===== src/rtl/controle_tempo_jogada_pkg.sv =====
// Shared definitions for the per-turn timer: state encoding and the
// debug code shown on the hexa7seg display.
package controle_tempo_jogada_pkg;

    typedef enum logic [1:0] {
        OCIOSO   = 2'd0,
        CONTANDO = 2'd1,
        ALERTA   = 2'd2,
        ESGOTADO = 2'd3
    } estado_t;

    // Debug nibble is the state code zero-extended, so unidade_controle
    // can decode it with the same table.
    function automatic logic [3:0] codigo_db(input estado_t estado);
        return {2'b00, estado};
    endfunction

endpackage


===== src/rtl/controle_tempo_jogada_contador_prescaler.sv =====
// Divides clock down to a one-second tick. The tick is asserted during
// the last prescaler cycle so the FSM sees it on the same edge as the wrap.
module contador_prescaler #(
    parameter int CICLOS_SEG = 50000000
) (
    input  logic clock,
    input  logic reset,
    input  logic zera,
    input  logic conta,
    output logic tick
);

    localparam int W = $clog2(CICLOS_SEG + 1);

    logic [W-1:0] cnt_q;

    assign tick = conta && (cnt_q == W'(CICLOS_SEG - 1));

    // Prescaler counter: clear has priority over counting, wraps on tick.
    always_ff @(posedge clock or posedge reset) begin
        if (reset) begin
            cnt_q <= '0;
        end else if (zera) begin
            cnt_q <= '0;
        end else if (conta) begin
            if (tick) cnt_q <= '0;
            else      cnt_q <= cnt_q + 1'b1;
        end
    end

endmodule


===== src/rtl/controle_tempo_jogada.sv =====
// Per-turn countdown timer for the tic-tac-toe controller.
//
//   state    | meaning
//   ---------+---------------------------------------------------
//   OCIOSO   | idle, waiting for iniciar_vez; seg frozen
//   CONTANDO | counting whole seconds, above the warning level
//   ALERTA   | counting, at or below the warning level
//   ESGOTADO | time ran out; one-cycle tempo_esgotado, then OCIOSO
module controle_tempo_jogada
    import controle_tempo_jogada_pkg::*;
#(
    parameter int CICLOS_SEG   = 50000000,
    parameter int TEMPO_VEZ    = 30,
    parameter int TEMPO_ALERTA = 5,
    parameter int LARGURA_SEG  = 6
) (
    input  logic                   clock,
    input  logic                   reset,
    input  logic                   iniciar_vez,
    input  logic                   jogada_feita,
    input  logic                   pausar,
    input  logic                   cancelar,
    output logic                   contando,
    output logic                   alerta,
    output logic                   tempo_esgotado,
    output logic [LARGURA_SEG-1:0] segundos_restantes,
    output logic [3:0]             db_estado
);

    localparam logic [LARGURA_SEG-1:0] SEG_INI    = LARGURA_SEG'(TEMPO_VEZ);
    localparam logic [LARGURA_SEG-1:0] SEG_ALERTA = LARGURA_SEG'(TEMPO_ALERTA);
    // A turn shorter than the warning window starts directly in ALERTA.
    localparam bit      ALERTA_INI = (TEMPO_ALERTA != 0) && (TEMPO_VEZ <= TEMPO_ALERTA);
    localparam estado_t ESTADO_INI = ALERTA_INI ? ALERTA : CONTANDO;

    estado_t                estado_q;
    logic [LARGURA_SEG-1:0] seg_q;
    logic [LARGURA_SEG-1:0] seg_menos_d;
    logic                   contando_q;
    logic                   alerta_q;
    logic                   esgotado_q;
    logic                   ativo;
    logic                   tick;

    assign ativo       = (estado_q == CONTANDO) || (estado_q == ALERTA);
    // Saturating decrement: the seconds counter never wraps below zero.
    assign seg_menos_d = (seg_q == '0) ? '0 : seg_q - 1'b1;

    contador_prescaler #(
        .CICLOS_SEG(CICLOS_SEG)
    ) u_prescaler (
        .clock (clock),
        .reset (reset),
        .zera  (cancelar || jogada_feita || iniciar_vez),
        .conta (ativo && !pausar),
        .tick  (tick)
    );

    // Turn FSM, seconds register and registered status flags.
    // Priority: cancelar > jogada_feita > iniciar_vez > tick.
    always_ff @(posedge clock or posedge reset) begin
        if (reset) begin
            estado_q   <= OCIOSO;
            seg_q      <= SEG_INI;
            contando_q <= 1'b0;
            alerta_q   <= 1'b0;
            esgotado_q <= 1'b0;
        end else begin
            esgotado_q <= 1'b0;
            if (cancelar) begin
                estado_q   <= OCIOSO;
                seg_q      <= SEG_INI;
                contando_q <= 1'b0;
                alerta_q   <= 1'b0;
            end else begin
                case (estado_q)
                    OCIOSO: begin
                        if (iniciar_vez) begin
                            estado_q   <= ESTADO_INI;
                            seg_q      <= SEG_INI;
                            contando_q <= !pausar;
                            alerta_q   <= ALERTA_INI;
                        end
                    end
                    CONTANDO, ALERTA: begin
                        if (jogada_feita) begin
                            estado_q   <= OCIOSO;
                            contando_q <= 1'b0;
                            alerta_q   <= 1'b0;
                        end else if (iniciar_vez) begin
                            estado_q   <= ESTADO_INI;
                            seg_q      <= SEG_INI;
                            contando_q <= !pausar;
                            alerta_q   <= ALERTA_INI;
                        end else begin
                            contando_q <= !pausar;
                            if (tick) begin
                                seg_q <= seg_menos_d;
                                if (seg_menos_d == '0) begin
                                    estado_q   <= ESGOTADO;
                                    esgotado_q <= 1'b1;
                                    contando_q <= 1'b0;
                                    alerta_q   <= 1'b0;
                                end else if (estado_q == CONTANDO && seg_menos_d == SEG_ALERTA) begin
                                    estado_q <= ALERTA;
                                    alerta_q <= 1'b1;
                                end
                            end
                        end
                    end
                    ESGOTADO: begin
                        estado_q   <= OCIOSO;
                        contando_q <= 1'b0;
                        alerta_q   <= 1'b0;
                    end
                    default: begin
                        estado_q   <= OCIOSO;
                        contando_q <= 1'b0;
                        alerta_q   <= 1'b0;
                    end
                endcase
            end
        end
    end

    assign contando           = contando_q;
    assign alerta             = alerta_q;
    assign tempo_esgotado     = esgotado_q;
    assign segundos_restantes = seg_q;
    assign db_estado          = codigo_db(estado_q);

endmodule


===== config.mk =====
export PLATFORM = ihp-sg13g2
export DESIGN_NAME = controle_tempo_jogada
export DESIGN_NICKNAME = d
export VERILOG_FILES = /design/src/rtl/controle_tempo_jogada_pkg.sv /design/src/rtl/controle_tempo_jogada_contador_prescaler.sv /design/src/rtl/controle_tempo_jogada.sv
export SDC_FILE = /design/constraint.sdc
export NUM_CORES = 1
export LEC_CHECK = 0
export BUFFER_PORTS_ARGS = -buffer_cell sg13g2_buf_2
export CORE_MARGIN = 35
export CORE_UTILIZATION = 46
export CTS_BUF_LIST = sg13g2_buf_2 sg13g2_buf_4 sg13g2_buf_8
export CTS_CLUSTER_DIAMETER = 40
export DETAILED_ROUTE_END_ITERATION = 8
export GPL_ROUTABILITY_DRIVEN = 0
export GPL_TIMING_DRIVEN = 0
export PLACE_DENSITY = 0.68
export SYNTH_ARGS = -nofsm -noshare
export SYNTH_HDL_FRONTEND = slang
export SYNTH_SLANG_ARGS = --single-unit

===== constraint.sdc =====
create_clock -name clock -period 1.9 [get_ports clock]
set_input_delay 0.38 -clock clock [delete_from_list [all_inputs] [get_ports clock]]
set_output_delay 0.38 -clock clock [all_outputs]
set_load 0.03 [all_outputs]

==> metrics.txt, run 1 <==
run status finished, final reports clean; start point of the critical path estado_q[0]; pins over their fanout limit 0; pre-CTS worst setup slack around 180 ps; pin count of the biggest net entering global routing 9; worst relative slew slack between 80% and 90%; area of all placed cells without fillers about 4600 um^2; IR drop worst, VDD around 0.0026 V; CTS tree built; worst-skew pair later-pin latency between 200 and 250 ps; final wirelength 8.00 mm; vertical die dimension roughly 170 um; maximum achievable frequency around 560 MHz; post_cts resized 0; via density per instance ~6.6; Post-Synthesis Cells 280; clock transition at the register clock pins on the worst setup and hold paths after CTS 40 ps; Pwr Density 381 nW/um^2; post-layout worst setup margin ~130 ps; DRC violations left 0; clock root buffer sg13g2_buf_4; area growth from synthesis to layout 9.76%; Starting Density slightly below 50%; # diodes 0; path class of the lowest-slack min-delay path reg -> reg; final global-route overflow total 0; clock buffer count from CTS 9; number of inserted filler cells in the final layout roughly 520; highest fanout seen on the critical path 8; complex-gate fraction of the synthesized area about 8.4%; max-slew violation count 0; iteration-0 DRC count of the detailed router approximately 140; Routed Antenna Nets 0; H-tree levels 3; area of the multi-input gates around 2100 um^2; Util after Layout a little over half; Yosys warning count 1; launching element type of the critical path register; arrival time at the worst endpoint 1890 ps; leading register cell type out of synthesis sg13g2_dfrbpq_1; setup repair after global routing missed its margin false; dominant combinational cell family by area after synthesis simple AND/OR/NAND/NOR gates; worst min-delay path startpoint segundos_restantes[5]; detailed placer's ending HPWL 6.00 mm; number of hold buffers added after cts 0; number of antenna violations at the first check in global routing 0; Final #Nets approximately 330; power after layout roughly 1.7 mW; share of layout cells above drive strength 1 under 10%; Reg area ~1800 um^2; simple-gate share of the synthesized area 34.6%; leakage power total between 200 and 300 nW; global-route wire length before repair 13.1 mm; aggregate global-route resource usage between 4 and 5%; Setup violations, final 0; Metal2 global-route usage around 9.9%; xor/xnor cell area share of the yosys netlist 7.29%; number of global-route vias before repair 2174; cell area after synthesis about 4200 um^2; critical path required time just over 2000 ps; Sink Count 37; core area ~8600 um^2; die span in x around 170 um; register area share after synthesis about 43%; Hold Fails Final Rpt 0; tapcells inserted 0; leading cell type in the layout, fill and taps excluded sg13g2_dfrbpq_1; share of the clock period used by the worst path after layout about 93%; path type of the worst setup path reg -> reg; total number of vias 2135; clk_skew roughly 7 ps; multiplexer area fraction after synthesis 0.867%; number of buffers inserted by post-CTS setup repair 0; syn_area_per_cell between 10 and 15 um^2; average wire per standard cell between 20 and 25 um; Netlist cell types 30; number of search-and-repair iterations in the first detailed-routing pass 4; layer with the highest usage after global routing Metal2; CP endpoint kind register; IO Pins 19; GR Util Metal4 0%; DIE AREA ~27000 um^2; Placed Instance Area approximately 4400 um^2; post-route minimum period around 1800 ps; launch instance of the worst register-to-register path estado_q[0]; number of synthesized register bits 37; slew at the pin closest to its max-slew limit between 300 and 400 ps; Max-cap violations 0; count of input and output buffers 16; most frequent cells in the layout sg13g2_dfrbpq_1, sg13g2_nor2_1, sg13g2_nand2_1, sg13g2_buf_1, sg13g2_nand3_1; maximum buffer depth of the clock tree 2; routing usage on Metal3 around 7.3%; Core Rows 24; final sum of negative setup slack 0 ps
-- cell families after synthesis --
logic type / after synthesis
DFF: 37
buffers and inverters: 31
other: 1
xor gates and xnor gates: 21
AOI/OAI and AO/OA: 35
and+or+nand+nor: 153
muxes: 2
-- through the flow --
stage / hold slack [ps] / std cells
finish: 304 / 324
global route: 327 / 324
detailed placement: 296 / 312
global placement: 285 / 297
floorplan: 287 / 281
CTS: 307 / 324
-- synth_stat cells, types with 3 or more instances --
| master | number | area, um^2 |
|---|---|---|
| sg13g2_dfrbpq_1 | 37 | 1810 |
| sg13g2_nor2_1 | 32 | 232 |
| sg13g2_nand2_1 | 28 | 203 |
| sg13g2_nand3_1 | 22 | 200 |
| sg13g2_inv_1 | 18 | 98.0 |
| sg13g2_nand4_1 | 18 | 196 |
| sg13g2_xor2_1 | 16 | 232 |
| sg13g2_o21ai_1 | 12 | 109 |
| sg13g2_buf_1 | 11 | 79.8 |
| sg13g2_a22oi_1 | 10 | 108 |
| sg13g2_a21oi_1 | 9 | 81.6 |
| sg13g2_and3_1 | 8 | 102 |
| sg13g2_and4_1 | 7 | 102 |
| sg13g2_nand2b_1 | 6 | 54.4 |
| sg13g2_nor3_1 | 6 | 54.4 |
| sg13g2_and2_1 | 5 | 45.4 |
| sg13g2_nand3b_1 | 5 | 63.5 |
| sg13g2_nor2b_1 | 5 | 45.4 |
| sg13g2_nor4_1 | 5 | 54.4 |
| sg13g2_xnor2_1 | 5 | 72.6 |
| sg13g2_a21o_1 | 3 | 38.1 |
-- per-layer routing --
layer | up-vias | routed length [um]
Metal1 | 1096 | -
Metal4 | 6 | 145
Metal5 | - | 39
Metal3 | 47 | 3790
Metal2 | 986 | 4020
-- worst paths after layout --
path / slack [ps] / endpoint / cells past startpoint
worst max-delay path: 130 / segundos_restantes[0] / 9
worst min-delay path: 300 / segundos_restantes[5] / 2
worst max register to register: 130 / segundos_restantes[0] / 9
worst min register to register: 300 / segundos_restantes[5] / 2
max in group asynchronous: 800 / u_prescaler.cnt_q[3] / 5
min in group asynchronous: 530 / u_prescaler.cnt_q[25] / 3
-- where the power goes --
part           internal (mW)  switching [mW]  total, mW
clock                  0.178           0.186      0.365
sequential              1.09          0.0206       1.11
combinational          0.102           0.171      0.273
-- worst max-delay path: stages (launching register included) --
cell and delay [ps]:
sg13g2_dfrbpq_1 200, sg13g2_buf_8 80, sg13g2_buf_1 160, sg13g2_xor2_1 220
sg13g2_nand2_1 140, sg13g2_nor4_2 190, sg13g2_buf_1 240, sg13g2_a21o_1 180
sg13g2_buf_8 90, sg13g2_mux2_1 150
-- flip-flops by register name, indices dropped and copies added, names as in the netlist --
signal              cells
segundos_restantes      6
estado_q                2
contando                1
alerta                  1
tempo_esgotado          1
u_prescaler.cnt_q      26
-- cell type report --
| class | count | area share, % |
|---|---|---|
| clock buffers | 9 | 2.84 |
| inverters | 18 | 2.13 |
| flip-flops and latches | 37 | 39.5 |
| multi-input cells | 211 | 46.6 |
| tie cells | 2 | 0.316 |
| plain buffers | 13 | 2.77 |
| repair buffers | 31 | 5.53 |
| clock inverters | 3 | 0.356 |
Note: power is estimated with default switching activity, not from simulation.
==> run 2: changes to the inputs <==
--- a/config.mk
+++ b/config.mk
@@ -6,7 +6,7 @@
 export NUM_CORES = 1
 export LEC_CHECK = 0
 export BUFFER_PORTS_ARGS = -buffer_cell sg13g2_buf_2
-export CORE_MARGIN = 35
+export CORE_MARGIN = 22
 export CORE_UTILIZATION = 46
 export CTS_BUF_LIST = sg13g2_buf_2 sg13g2_buf_4 sg13g2_buf_8
 export CTS_CLUSTER_DIAMETER = 40
==> constraint.sdc (replaced) <==
create_clock -name clock -period 2.1 [get_ports clock]
set_input_delay 0.42 -clock clock [delete_from_list [all_inputs] [get_ports clock]]
set_output_delay 0.42 -clock clock [all_outputs]
set_load 0.03 [all_outputs]
==> metrics.txt, run 2 (synthesis results as in run 1) <==
run status finished, final reports clean; number of antenna violations at the first check in global routing 0 (unchanged); largest reg by FF count u_prescaler.cnt_q; CP endpoint kind register; proportion of total power due to net switching 21.0% (-0.62 points); Buffers & Inverters on Critical Path 4 (unchanged); clk_skew 5.96 ps (-1.03 ps); Sink Count 37 (unchanged); master of the slowest instance on the critical path sg13g2_buf_1; Setup violations, final 0 (unchanged); flip-flop count of the largest register, all copies and words added 26 (unchanged); pin count of the biggest net entering global routing 9 (unchanged); share of the clock period used by the worst path after layout 83.5% (-9.7 points); routing usage on Metal3 8.75% (+1.5 points); average wire per standard cell 22.8 um (-7.9%); final sum of negative setup slack 0 ps (unchanged); IO Pins 19 (unchanged); core area 8980 um^2 (+4.2%); Starting Density 46.6% (-1.9 points); pins over their fanout limit 0 (unchanged); launch instance of the worst register-to-register path estado_q[0]; count of input and output buffers 16 (unchanged); total number of vias 2083 (-2.4%); IR drop worst, VDD 0.00578 V (+120%); leading cell type in the layout, fill and taps excluded sg13g2_dfrbpq_1; share of layout cells above drive strength 1 9.26% (unchanged); aggregate global-route resource usage 5.41% (+1.2 points); vertical die dimension 139 um (-16%); global-route wire length before repair 12.0 mm (-8.2%); logic depth of the worst register-to-register path 9 (unchanged); iteration-0 DRC count of the detailed router 165 (+20%); Pwr Density 342 nW/um^2 (-10%); number of global-route vias before repair 2063 (-5.1%); launching element type of the critical path register; CP Depth 9 (unchanged); worst-skew pair later-pin latency 220 ps (about the same); power spent charging and discharging nets 0.330 mW (-13%); Top delay family on crit path buffers and inverters; setup repair after global routing missed its margin false; detailed placer's ending HPWL 5.52 mm (-8.1%); Max-cap violations 0 (unchanged); clock buffer count from CTS 9 (unchanged); leakage power total 288 nW (+10%); Hold Fails Final Rpt 0 (unchanged); final global-route overflow total 0 (unchanged); highest fanout seen on the critical path 8 (unchanged); cells along the critical path buf_8 -> buf_1 -> xor2_1 -> nand2_1 -> nor4_2 -> buf_1 -> a21o_1 -> buf_8 -> mux2_1; H-tree levels 3 (unchanged); # diodes 0 (unchanged); power share of the clock group 20.6% (-0.3 points); area growth from synthesis to layout 9.76% (unchanged); Final #Nets 329 (unchanged); post-route minimum period 1750 ps (-17.2 ps); via density per instance 6.43 (-2.4%); clock root buffer sg13g2_buf_4; most frequent cells in the layout sg13g2_dfrbpq_1, sg13g2_nor2_1, sg13g2_nand2_1, sg13g2_buf_1, sg13g2_nand3_1; worst relative slew slack 84.7% (+0.24 points); internal power 1.24 mW (-9.5%); Routed Antenna Nets 0 (unchanged); GR Util Metal4 0% (unchanged); arrival time at the worst endpoint 1860 ps (-30 ps); die span in x 139 um (-16%); critical path required time 2210 ps (+190 ps); Util after Layout 51.1% (-2.1 points); post_cts resized 0 (unchanged); slew at the pin closest to its max-slew limit 383 ps (-6.09 ps); worst min-delay path startpoint alerta; path class of the lowest-slack min-delay path reg -> reg; tapcells inserted 0 (unchanged); DIE AREA 19400 um^2 (-29%); max-slew violation count 0 (unchanged); maximum achievable frequency 570 MHz (+0.98%); maximum buffer depth of the clock tree 2 (unchanged); number of buffers inserted by post-CTS setup repair 0 (unchanged); delay of the slowest cell on the worst path 230 ps (about the same); worst-case hold slack 307 ps (+3.71 ps); clock transition at the register clock pins on the worst setup and hold paths after CTS 40 ps (about the same); Metal2 global-route usage 13.5% (+3.6 points); layer with the highest usage after global routing Metal2; Hold Path Cell Cnt 2 (unchanged); Core Rows 25 (+4.2%); number of hold buffers added after cts 0 (unchanged); CTS tree built; number of search-and-repair iterations in the first detailed-routing pass 4 (unchanged); path type of the worst setup path reg -> reg; share of power burned in registers 64.0% (+0.5 points); final wirelength 7.37 mm (-7.9%); start point of the critical path estado_q[0]; part of the total power dissipated in combinational logic 15.5% (about the same); DRC violations left 0 (unchanged)
run 2: cell counts in the layout (fill, tap and decap cells not counted):
Identical to the previous run, type by type.
run 2: worst register-to-register path: stages (launching register included):
cell,delay [ps]
sg13g2_dfrbpq_1,200
sg13g2_buf_8,80
sg13g2_buf_1,160
sg13g2_xor2_1,220
sg13g2_nand2_1,150
sg13g2_nor4_2,200
sg13g2_buf_1,230
sg13g2_a21o_1,170
sg13g2_buf_8,90
sg13g2_mux2_1,150
run 2: through the flow:
| step | setup WS [ps] | instance area, um^2 | power (mW) | std cells |
|---|---|---|---|---|
| finish | 346 | 4590 | 1.57 | 324 |
| detailed placement | 377 | 4450 | 1.26 | 312 |
| global route | 240 | 4590 | 1.63 | 324 |
| floorplan | 626 | 4190 | 1.19 | 281 |
| global placement | 350 | 4340 | 1.25 | 297 |
| CTS | 354 | 4590 | 1.58 | 324 |
run 2: routing by layer:
| metal | wire length, um | vias up |
|---|---|---|
| Metal1 | - | 1091 |
| Metal2 | 3710 | 953 |
| Metal3 | 3410 | 39 |
| Metal4 | 262 | 0 |
| Metal5 | 0 | - |
run 2: final cells by class:
type / count / area (um^2)
Clock buffer: 9 / 131
Multi-Input combinational cell: 211 / 2140
Tie cell: 2 / 14.5
Fill cell: 529 / 4390
Sequential cell: 37 / 1810
Timing Repair Buffer: 31 / 254
Inverter: 18 / 98.0
Clock inverter: 3 / 16.3
Buffer: 13 / 127
run 2: worst paths after layout:
path / end / slack [ps]
worst max-delay path: segundos_restantes[0] / 350
worst max register to register: segundos_restantes[0] / 350
max in group asynchronous: u_prescaler.cnt_q[3] / 1230
min in group asynchronous: u_prescaler.cnt_q[9] / 560
worst min register to register: alerta / 310
worst min-delay path: alerta / 310
run 2: power groups by stage:
stage                     combinational, mW  clock [mW]  sequential [mW]
final                                 0.243       0.323             1.00
after global routing                  0.266       0.363             1.00
after CTS                             0.243       0.333             1.00
after detailed placement              0.242           0             1.02
after global placement                0.235           0             1.02
after floorplan                       0.161           0             1.03
==> run 3: changes to the inputs <==
==> constraint.sdc (replaced) <==
create_clock -name clock -period 1.8 [get_ports clock]
set_input_delay 0.36 -clock clock [delete_from_list [all_inputs] [get_ports clock]]
set_output_delay 0.36 -clock clock [all_outputs]
set_load 0.03 [all_outputs]
==> metrics.txt, run 3 (synthesis results as in run 1) <==
Setup violations, final 0 (unchanged); Layout Cells excl Fill 324 (unchanged); Core Rows 25 (unchanged); number of inserted filler cells in the final layout 530 (+0.19%); max-slew violation count 0 (unchanged); pin count of the biggest net entering global routing 9 (unchanged); Metal3 WL 3.41 mm (about the same); area growth from synthesis to layout 9.80% (about the same); largest reg by FF count u_prescaler.cnt_q; Starting Density 46.6% (unchanged); setup repair after global routing missed its margin false; arrival time at the worst endpoint 1800 ps (-60 ps); clock root buffer sg13g2_buf_4; path type of the worst setup path reg -> reg; DRC violations left 0 (unchanged); part of the total power dissipated in combinational logic 15.5% (about the same); number of global-route vias before repair 2063 (unchanged); clock transition at the register clock pins on the worst setup and hold paths after CTS 40 ps (about the same); power after layout 1.83 mW (+17%); top routing layer in use Metal4; CP endpoint kind register; flop-to-flop setup slack 110 ps (-230 ps); pins over their fanout limit 0 (unchanged); die span in x 139 um (unchanged); core area 8980 um^2 (unchanged); slew at the pin closest to its max-slew limit 383 ps (+0.444 ps); share of power burned in registers 64.0% (about the same); wire length on Metal2 3.71 mm (about the same); final sum of negative setup slack 0 ps (unchanged); logic depth of the worst register-to-register path 9 (unchanged); number of placed instances with taps included 312 (unchanged); flip-flop count of the largest register, all copies and words added 26 (unchanged); Final #Nets 329 (unchanged); internal power 1.45 mW (+17%); endpoint of the worst register-to-register path segundos_restantes[0]; IO Pins 19 (unchanged); start point of the critical path estado_q[0]; Hold Fails Final Rpt 0 (unchanged); iteration-0 DRC count of the detailed router 166 (+0.61%); global-route wire length before repair 12.0 mm (unchanged); power share of the clock group 20.5% (about the same); maximum achievable frequency 593 MHz (+3.9%); post-route minimum period 1690 ps (-65.9 ps); number of antenna violations at the first check in global routing 0 (unchanged); highest fanout seen on the critical path 8 (unchanged); total number of vias 2084 (+0.048%); worst-skew pair later-pin latency 220 ps (about the same); path class of the lowest-slack min-delay path reg -> reg; share of the clock period used by the worst path after layout 93.8% (+10 points); launch instance of the worst register-to-register path estado_q[0]; leading cell type in the layout, fill and taps excluded sg13g2_dfrbpq_1; crit path capture segundos_restantes[0]; launching element type of the critical path register; Pwr Density 398 nW/um^2 (+17%); proportion of total power due to net switching 21.0% (about the same); DIE AREA 19400 um^2 (unchanged); number of search-and-repair iterations in the first detailed-routing pass 4 (unchanged); number of buffers inserted by post-CTS setup repair 0 (unchanged); average wire per standard cell 22.8 um (about the same); worst-case hold slack 307 ps (unchanged); clk_skew 5.96 ps (-0.000510 ps); worst relative slew slack 84.7% (about the same); CTS tree built; run status finished, final reports clean; Metal4 WL post-DR 262 um (unchanged); count of input and output buffers 16 (unchanged); clock buffer count from CTS 9 (unchanged); Sink Count 37 (unchanged); detailed placer's ending HPWL 5.52 mm (unchanged); most frequent cells in the layout sg13g2_dfrbpq_1, sg13g2_nor2_1, sg13g2_nand2_1, sg13g2_buf_1, sg13g2_nand3_1; H-tree levels 3 (unchanged); final wirelength 7.38 mm (about the same); tapcells inserted 0 (unchanged); vertical die dimension 139 um (unchanged); leakage power total 288 nW (-0.11%); Routed Antenna Nets 0 (unchanged); maximum buffer depth of the clock tree 2 (unchanged); IR drop worst, VDD 0.00674 V (+17%); power spent charging and discharging nets 0.384 mW (+17%); final global-route overflow total 0 (unchanged); via density per instance 6.43 (about the same); Max-cap violations 0 (unchanged); # diodes 0 (unchanged); share of layout cells above drive strength 1 9.57% (+0.31 points); aggregate global-route resource usage 5.41% (unchanged); critical path required time 1910 ps (-300 ps)
==> run 3: how the worst min path moves through the flow <==
| stage | from | end | slack, ps | cells after the start |
|---|---|---|---|---|
| CTS | alerta | alerta | 310 | 2 |
| global route | alerta | alerta | 330 | 2 |
| global placement | segundos_restantes[5] | segundos_restantes[5] | 290 | 2 |
| detailed placement | alerta | alerta | 290 | 2 |
| finish | alerta | alerta | 310 | 2 |
| floorplan | u_prescaler.cnt_q[25] | u_prescaler.cnt_q[25] | 290 | 2 |
==> run 3: repair_timing <==
item,4_1_cts,5_1_grt
hold buffers,0,0
resized for setup,0,1
endpoints found under the setup margin,0,1
==> run 3: layer usage <==
| layer | track usage, % | vias up |
|---|---|---|
| Metal1 | - | 1091 |
| Metal2 | 13.5 | 954 |
| Metal3 | 8.75 | 39 |
| Metal4 | 0 | 0 |
| Metal5 | 0 | - |
==> run 3: area by class of cell <==
class | instances | area [um^2] | area share (%)
Multi-Input combinational cell | 211 | 2140 | 46.6
Sequential cell | 37 | 1810 | 39.5
Clock inverter | 3 | 16.3 | 0.355
Clock buffer | 9 | 131 | 2.84
Inverter | 18 | 98.0 | 2.13
Timing Repair Buffer | 31 | 256 | 5.57
Buffer | 13 | 127 | 2.76
Tie cell | 2 | 14.5 | 0.316
==> run 3: critical path, cell delays in order (launching register included) <==
cell and delay (ps):
sg13g2_dfrbpq_1 200, sg13g2_buf_8 80, sg13g2_buf_1 160, sg13g2_xor2_1 220, sg13g2_nand2_1 150, sg13g2_nor4_2 200, sg13g2_buf_2 180, sg13g2_a21o_1 140
sg13g2_buf_8 90, sg13g2_mux2_1 150
==> run 3: through the flow <==
step / worst slack (ps) / utilization [%] / cell area (um^2)
2_1_floorplan: 326 / - / 4190
3_3_place_gp: 52.2 / 48.3 / 4340
3_5_place_dp: 77.4 / 49.5 / 4450
4_1_cts: 54.1 / 51.1 / 4590
5_1_grt: 5.74 / 51.2 / 4590
6_report: 112 / 51.2 / 4590
==> run 3: power groups by stage <==
stage | logic, mW | clock network (mW) | registers, mW
after floorplan | 0.188 | 0 | 1.20
after global placement | 0.275 | 0 | 1.18
after detailed placement | 0.282 | 0 | 1.18
after CTS | 0.283 | 0.389 | 1.17
after global routing | 0.311 | 0.424 | 1.17
final | 0.283 | 0.376 | 1.17
